`config.mk`:
```
export PLATFORM = asap7
export DESIGN_NAME = weight_mem_ctrl
export DESIGN_NICKNAME = d
export VERILOG_FILES = /design/src/rtl/weight_mem_ctrl.sv
export SDC_FILE = /design/constraint.sdc
export NUM_CORES = 1
export LEC_CHECK = 0
export BUFFER_PORTS_ARGS = -buffer_cell BUFx2_ASAP7_75t_R
export CAP_MARGIN = 20
export CORE_ASPECT_RATIO = 0.7
export CORE_MARGIN = 1.5
export CORE_UTILIZATION = 32
export CORNER = WC
export DETAILED_ROUTE_END_ITERATION = 10
export GPL_ROUTABILITY_DRIVEN = 0
export PLACE_DENSITY = 0.54
export REMOVE_ABC_BUFFERS = 1
export SLEW_MARGIN = 25
export SYNTH_ARGS = -nofsm -noshare
export SYNTH_HDL_FRONTEND = slang
export SYNTH_SLANG_ARGS = --single-unit
```
`constraint.sdc`:
```
# times in ps, capacitances in fF
create_clock -name clk -period 620 [get_ports clk]
set_input_delay 31 -clock clk [delete_from_list [all_inputs] [get_ports clk]]
set_output_delay 31 -clock clk [all_outputs]
set_load 10 [all_outputs]
```
`src/rtl/weight_mem_ctrl.sv`:
```
// Per-layer weight memory controller: stream-fed weight loader plus inference read sequencer.
// Optional WEIGHT_LOAD_CHECK_EN builds a sticky load-protocol checker driving err.
//
// state | meaning
// IDLE  | waiting for start; weight beats accepted
// READ  | issuing rd_en over addresses 0..num_weights-1 as in_valid allows
// DRAIN | final read data returning from memory
// DONE  | done pulse, then back to IDLE
module weight_mem_ctrl #(
  parameter int data_width    = 16,
  parameter int address_width = 10,
  parameter int num_weights   = 784,
  parameter int num_neurons   = 30,
  parameter int layer_no      = 1
) (
  input  logic                     clk,
  input  logic                     rst_n,
  input  logic                     cfg_valid,
  output logic                     cfg_ready,
  input  logic [7:0]               cfg_layer,
  input  logic [7:0]               cfg_neuron,
  input  logic [data_width-1:0]    cfg_data,
  input  logic                     cfg_last,
  output logic [num_neurons-1:0]   wr_en,
  output logic [address_width-1:0] wr_addr,
  output logic [data_width-1:0]    wr_data,
  input  logic                     start,
  input  logic                     in_valid,
  output logic                     rd_en,
  output logic [address_width-1:0] rd_addr,
  output logic                     rd_valid,
  output logic                     busy,
  output logic                     done,
  output logic                     err
);

  typedef enum logic [1:0] {IDLE, READ, DRAIN, DONE} state_t;

  localparam logic [address_width-1:0] last_addr  = address_width'(num_weights - 1);
  localparam logic [7:0]               layer_id   = 8'(layer_no);
  localparam logic [8:0]               neuron_cnt = 9'(num_neurons);
  localparam logic [num_neurons-1:0]   one_lsb    = num_neurons'(1);

  state_t                   state;
  logic [address_width-1:0] wr_cnt;
  logic                     beat_acc;
  logic                     beat_hit;
  logic                     cnt_at_last;

  // start outranks a pending beat so a load can never begin under a read
  assign cfg_ready   = (state == IDLE) & ~start;
  assign beat_acc    = cfg_valid & cfg_ready;
  assign beat_hit    = beat_acc & (cfg_layer == layer_id) & ({1'b0, cfg_neuron} < neuron_cnt);
  assign cnt_at_last = (wr_cnt == last_addr);
  assign rd_en       = (state == READ) & in_valid;
  assign busy        = (state != IDLE);

  always_ff @(posedge clk) begin
    if (!rst_n) begin
      state    <= IDLE;
      rd_addr  <= '0;
      rd_valid <= 1'b0;
      done     <= 1'b0;
    end else begin
      rd_valid <= rd_en;
      done     <= 1'b0;
      case (state)
        IDLE: if (start) state <= READ;
        READ: begin
          if (in_valid) begin
            if (rd_addr == last_addr) begin
              state   <= DRAIN;
              rd_addr <= '0;
            end else begin
              rd_addr <= rd_addr + 1'b1;
            end
          end
        end
        DRAIN: begin
          state <= DONE;
          done  <= 1'b1;
        end
        DONE:    state <= IDLE;
        default: state <= IDLE;
      endcase
    end
  end

  always_ff @(posedge clk) begin
    if (!rst_n) begin
      wr_en   <= '0;
      wr_addr <= '0;
      wr_data <= '0;
      wr_cnt  <= '0;
    end else begin
      wr_en <= '0;
      if (beat_hit) begin
        wr_en   <= one_lsb << cfg_neuron;
        wr_addr <= wr_cnt;
        wr_data <= cfg_data;
        wr_cnt  <= (cfg_last || cnt_at_last) ? '0 : wr_cnt + 1'b1;
      end
    end
  end

`ifdef WEIGHT_LOAD_CHECK_EN
  // last must coincide exactly with the final address of a neuron
  always_ff @(posedge clk) begin
    if (!rst_n) begin
      err <= 1'b0;
    end else if (beat_hit && (cfg_last != cnt_at_last)) begin
      err <= 1'b1;
    end
  end
`else
  assign err = 1'b0;
`endif

endmodule

```
==> flow_metrics.py, run 1 <==
metrics = {
    "power": {
        "p_switching_mw": 0.0491,
        "p_seq_frac": 0.533,
        "ir_drop_uv": 1110,
        "finalPower_mw": 0.226,
        "p_int_mw": 0.176,
        "powerDensity_nw_per_um2": 3850,
        "swShare": 0.217,
        "clockPowerShare": 0.410,
        "p_leak_nw": 828,
        "p_comb_frac": 0.058,
    },
    "timing": {
        "final-hold-violation-count": 0,
        "slew-limit-headroom": 0.457,
        "tightestPinTransition_ps": 174,
        "fin_tns_setup_ps": 0,
        "finClkSkew_ps": 6.66,
        "min_period_over_period": 0.843,
        "drv_slew": 0,
        "period_minus_slack_ps": 523,
        "fmax_mhz": 1910,
        "rsz0062_at_grt": "no",
        "finalSetupViolCount": 0,
    },
    "detailed_routing": {
        "firstDrtPassIters": 2,
        "viasPerCell": 5.97,
        "antenna_left": 0,
        "drc_errors": 0,
        "dr_total_vias": 3354,
        "detail_route.wl_per_cell_um": 1.88,
        "routed_wl_um": 1060,
        "first_iter_violations": 37,
    },
    "floorplanning": {
        "initial_utilization": 0.332,
        "row_count": 37,
        "pin_count": 110,
        "die-area_um2": 237,
        "die_w_um": 17.8,
        "core_area_um2": 147,
        "die_h_um": 13.3,
    },
    "logic_synthesis": {
        "syn_avg_cell_area_um2": 0.124,
        "yosysWarnings": 1,
        "synth_ff_type": "DFFHQNx1",
        "ys_types": 27,
        "ys_ff_latch": 80,
        "synth_area_um2": 48.9,
        "yosysSeqAreaShare": 0.477,
        "syn_inst": 394,
        "async_flop_share": 0,
    },
    "worst_setup_path": {
        "cp-end-kind": "register",
        "slowest_delay_ps": 118,
        "cp.arrival_ps": 596,
        "critPathTopFamily": "simple AND/OR/NAND/NOR gates",
        "cp_slowest_cell": "DFFHQNx1",
        "cp_num_cells": 6,
        "crit_type": "reg -> reg",
        "reg2regPathDepth": 6,
        "path_cells": "INVx1 -> OR5x1 -> NOR2x2 -> BUFx2 -> AND4x1 -> OA21x2",
        "r2r_setup_slack_ps": 97,
        "path_buf_inv": 2,
        "cp-start-kind": "register",
        "critical_path.max_fanout": 30,
        "worstPathRequired_ps": 693,
    },
    "cts": {
        "cts_buffers": 9,
        "cts_max_level": 3,
        "path_clk_slew_ps": 38,
        "clock_latency_ps": 92,
        "clock_sinks": 80,
        "cts_tree": "done",
        "cts_root_buffer": "BUFx4",
        "clockBufferDepth": 2,
        "cts_resized": 0,
    },
    "final_layout": {
        "layout-drive-gt1-share": 0.449,
        "nFillCells": 734,
        "num_antenna_cells": 0,
        "fin_area_um2": 58.8,
        "area_delta_synth_final_pct": 20.3,
        "layout.cells.non_filler": 562,
        "finalNetCount": 521,
    },
    "worst_hold_path": {
        "worstHoldPathCells": 2,
        "hp-class": "in -> reg",
    },
    "global_route": {
        "grt_pass1_wl_um": 1630,
        "grt_max_degree": 31,
        "grt.overflow.total": 0,
        "grt_pass1_vias": 3195,
        "grt_usage": 0.0536,
    },
    "placement": {
        "detailed_place.area_um2": 56.1,
        "portBuffers": 108,
        "dpl.cell_count": 539,
        "dp_hpwl_um": 788,
    },
    "flow_run": {
        "drv_cap": 0,
    },
    "run_status": {
        "outcome": "finished, final reports clean",
    },
}
==> layout by cell type (no fill, tap or decap) <==
| master | count |
|---|---|
| BUFx2 | 119 |
| INVx1 | 86 |
| DFFHQNx1 | 80 |
| AND2x2 | 37 |
| OR3x1 | 32 |
| OA211x2 | 26 |
| AND3x1 | 23 |
| OA21x2 | 9 |
| BUFx4 | 9 |
| NOR2x1 | 8 |
| NAND2x1 | 7 |
| OR4x1 | 6 |
| AND4x1 | 6 |
| OAI21x1 | 6 |
| OR5x1 | 5 |
| XNOR2x2 | 5 |
| AO21x1 | 3 |
| AND5x1 | 3 |
| BUFx4f | 3 |
| OR2x2 | 2 |
| AOI21x1 | 2 |
| BUFx10 | 2 |
| OR4x2 | 1 |
| NOR2x2 | 1 |
| AO22x1 | 1 |
| XOR2x2 | 1 |
| AND5x2 | 1 |
| AND4x2 | 1 |
| TIELOx1 | 1 |
| INVx6 | 1 |
| BUFx24 | 1 |
==> repair_timing <==
item / CTS / global route
hold buffers: 6 / 1
endpoints found under the hold margin: 3 / 1
endpoints found under the setup margin: 0 / 0
setup buffers: 0 / 0
==> worst paths after layout <==
path	from	endpoint
hold / removal	rst_n	rd_addr[6]$_SDFFE_PN0P_
setup reg to reg	state[0]$_SDFFE_PN0P_	wr_cnt[6]$_SDFFE_PN0P_
setup / recovery	state[0]$_SDFFE_PN0P_	wr_cnt[6]$_SDFFE_PN0P_
hold reg to reg	rd_addr[9]$_SDFFE_PN0P_	rd_addr[9]$_SDFFE_PN0P_
==> registers in the layout, summed over array words and instances, names as in the netlist <==
signal and count:
done 1, rd_addr 10, rd_valid 1, state 2, wr_addr 10, wr_cnt 10
wr_data 16, wr_en 30
==> power by group through the flow <==
stage / sequential [mW] / clock, mW / combinational, mW
2_1_floorplan: 0.126 / 0 / 0.00642
3_5_place_dp: 0.126 / 0 / 0.0125
6_report: 0.121 / 0.0927 / 0.0130
4_1_cts: 0.121 / 0.0941 / 0.0130
3_3_place_gp: 0.126 / 0 / 0.0125
5_1_grt: 0.120 / 0.0979 / 0.0137
==> synth_stat cells, types with 2 or more instances <==
cell / n / area, µm²
AND2x2: 37 / 3.24
AND3x1: 23 / 2.01
AND4x1: 6 / 0.612
AND5x1: 3 / 0.350
AO21x1: 3 / 0.262
AOI21x1: 2 / 0.233
BUFx2: 39 / 2.84
BUFx6f: 2 / 0.292
DFFHQNx1: 80 / 23.3
INVx1: 86 / 3.76
NAND2x1: 7 / 0.612
NOR2x1: 8 / 0.700
OA211x2: 26 / 3.03
OA21x2: 9 / 0.919
OAI21x1: 6 / 0.700
OR2x2: 2 / 0.175
OR3x1: 32 / 2.80
OR4x1: 6 / 0.612
OR5x1: 5 / 0.583
XNOR2x2: 5 / 0.802
==> metrics by stage <==
| stage | setup slack [ps] | utilization | hold slack, ps |
|---|---|---|---|
| 6_report | 97.1 | 0.399 | 6.33 |
| 5_1_grt | 78.1 | 0.399 | 0.448 |
| 4_1_cts | 94.4 | 0.399 | 0.620 |
| 3_5_place_dp | 102 | 0.381 | 76.5 |
| 3_3_place_gp | 112 | 0.381 | 76.7 |
| 2_1_floorplan | 35.7 | - | 33.9 |
==> per-layer routing <==
metal	GRT usage	wire length (µm)	up-vias	share of wire
M7	0	0	-	0
M6	0	0	0	0
M5	0.0190	48	0	0.045
M4	0.0375	120	53	0.11
M3	0.0852	413	164	0.39
M2	0.125	473	1719	0.45
M1	-	-	1418	-
==> cell type report <==
class	instances	area, µm²	area share
Tie cell	1	0.0437	0.000744
Clock inverter	1	0.117	0.00198
Multi-Input combinational cell	186	18.6	0.316
Timing Repair Buffer	119	8.68	0.148
Sequential cell	80	23.3	0.397
Clock buffer	15	2.11	0.0360
Inverter	86	3.76	0.0640
Tap cell	74	2.16	0.0367
==> kinds of logic after synthesis <==
kind of cell,synth area share
AOI/OAI and AO/OA,0.108
other,0.000895
DFF,0.477
xor gates and xnor gates,0.0197
and+or+nand+nor,0.253
buffers and inverters,0.141
(Power assumes the default switching activity.)
==> run 2: changes to the inputs <==
Clock period 620 ps to 544 ps, I/O delays scaled along.
==> run 2 against run 1 <==
Wire length shrank 0.28%; global-route usage hardly changed; critical endpoint is now wr_cnt[8]$_SDFFE_PN0P_; largest power group unchanged; flip-flop and latch count is the same; via count grew 1.5%; combinational power grew 28%; critical path type unchanged; sequential power grew 13%.
==> flow_metrics.py, run 2 (same netlist as run 1, synthesis figures left out) <==
metrics = {
    "final_layout": {
        "regMostFlops": "wr_en",
        "final_common_cell": "BUFx2",
        "finalNetCount": 539,
        "top_regs": "wr_en x30, wr_data x16",
        "largest_register_ffs": 30,
        "area_delta_synth_final_pct": 24.0,
        "num_antenna_cells": 0,
        "final_cell_mix": "136 x BUFx2, 86 x INVx1, 80 x DFFHQNx1",
        "layout-drive-gt1-share": 0.468,
        "layout.cells.non_filler": 580,
    },
    "global_route": {
        "grt.overflow.total": 0,
        "grt_usage": 0.0538,
        "grt_max_degree": 31,
        "grt_pass1_vias": 3240,
        "grt_pass1_wl_um": 1640,
    },
    "worst_setup_path": {
        "cp.arrival_ps": 552,
        "critical_path.max_fanout": 25,
        "path_buf_inv": 2,
        "critPathTopFamily": "simple AND/OR/NAND/NOR gates",
        "timing.rr.start": "state[1]$_SDFFE_PN0P_",
        "path_cells": "INVx1 -> OR5x1 -> BUFx2 -> OR4x1 -> XNOR2x2 -> AND2x2",
        "cp-end-kind": "register",
        "cp-start-kind": "register",
        "crit_type": "reg -> reg",
        "worstPathRequired_ps": 619,
        "cp-startpoint": "state[1]$_SDFFE_PN0P_",
        "slowest_delay_ps": 105,
        "cp_slowest_cell": "DFFHQNx1",
    },
    "cts": {
        "cts_root_buffer": "BUFx4",
        "cts_resized": 0,
        "clock_latency_ps": 93,
        "cts_max_level": 3,
        "cts_setup_buffers": 0,
        "clockBufferDepth": 2,
        "path_clk_slew_ps": 37,
        "clock_sinks": 80,
        "cts_tree": "done",
        "cts_buffers": 9,
    },
    "timing": {
        "period_minus_slack_ps": 477,
        "min_period_over_period": 0.877,
        "slew-limit-headroom": 0.570,
        "final-hold-violation-count": 0,
        "finalSetupViolCount": 0,
        "holdWs_ps": 5.92,
        "fin_tns_setup_ps": 0,
        "drv_slew": 0,
        "finClkSkew_ps": 6.48,
        "tightestPinTransition_ps": 138,
        "fmax_mhz": 2100,
        "rsz0062_at_grt": "no",
    },
    "detailed_routing": {
        "top_layer": "M5",
        "first_iter_violations": 36,
        "viasPerCell": 5.87,
        "firstDrtPassIters": 4,
        "wl_m3_um": 403,
        "routed_wl_um": 1050,
        "drc_errors": 0,
        "m4_wirelength_um": 120,
        "antenna_left": 0,
        "wl_m2_um": 476,
        "detail_route.wl_per_cell_um": 1.81,
        "dr_total_vias": 3405,
    },
    "floorplanning": {
        "die_w_um": 17.8,
        "core_area_um2": 147,
        "pin_count": 110,
        "row_count": 37,
        "initial_utilization": 0.332,
        "die-area_um2": 237,
        "die_h_um": 13.3,
    },
    "power": {
        "ir_drop_uv": 1310,
        "powerDensity_nw_per_um2": 4570,
        "p_leak_nw": 861,
    },
    "run_status": {
        "outcome": "finished, final reports clean",
    },
    "placement": {
        "portBuffers": 108,
        "dp_hpwl_um": 787,
        "dpl.cell_count": 541,
    },
    "worst_hold_path": {
        "hp-class": "in -> reg",
        "worstHoldStart": "cfg_data[2]",
    },
    "flow_run": {
        "drv_cap": 0,
    },
}
## run 2: path summary, 6_finish.rpt
check,to,slack [ps],cells past startpoint
worst max register to register,wr_cnt[8]$_SDFFE_PN0P_,67,6
worst min-delay path,wr_data[2]$_SDFFE_PN0P_,6,3
worst min register to register,rd_addr[9]$_SDFFE_PN0P_,99,1
worst max-delay path,wr_cnt[8]$_SDFFE_PN0P_,67,6
## run 2: final cells by class
class | instances | area [µm²]
Sequential cell | 80 | 23.3
Multi-Input combinational cell | 186 | 18.6
Inverter | 86 | 3.76
Tap cell | 74 | 2.16
Fill cell | 773 | 86.7
Clock inverter | 3 | 0.248
Tie cell | 1 | 0.0437
Timing Repair Buffer | 137 | 10.0
Clock buffer | 13 | 2.43
## run 2: timing repair
item	CTS	global route
hold buffers	7	16
endpoints found under the hold margin	6	17
setup endpoints to repair	0	0
## run 2: per-layer routing
| layer | track usage | vias up |
|---|---|---|
| M7 | 0 | - |
| M6 | 0 | 0 |
| M5 | 0.0216 | 0 |
| M4 | 0.0376 | 58 |
| M3 | 0.0839 | 177 |
| M2 | 0.125 | 1716 |
| M1 | - | 1454 |
## run 2: stage by stage
| step | instance area [µm²] | power (mW) | worst slack (ps) | util |
|---|---|---|---|---|
| 3_3_place_gp | 56.2 | 0.157 | 65.8 | 0.382 |
| 6_report | 60.6 | 0.277 | 66.8 | 0.411 |
| 2_1_floorplan | 45.7 | 0.150 | -40.3 | - |
| 3_5_place_dp | 56.2 | 0.158 | 64.5 | 0.382 |
| 5_1_grt | 60.6 | 0.284 | 46.6 | 0.411 |
| 4_1_cts | 59.4 | 0.278 | 64.0 | 0.403 |
## run 2: power breakdown
group	internal (mW)	switching, mW
logic	0.00689	0.00908
registers	0.137	0.000225
clock network	0.0747	0.0487
total	0.218	0.0580
## run 2: tightest hold or removal path, cell delays in order
cell,delay (ps)
BUFx2,19
OR3x1,18
OA211x2,31
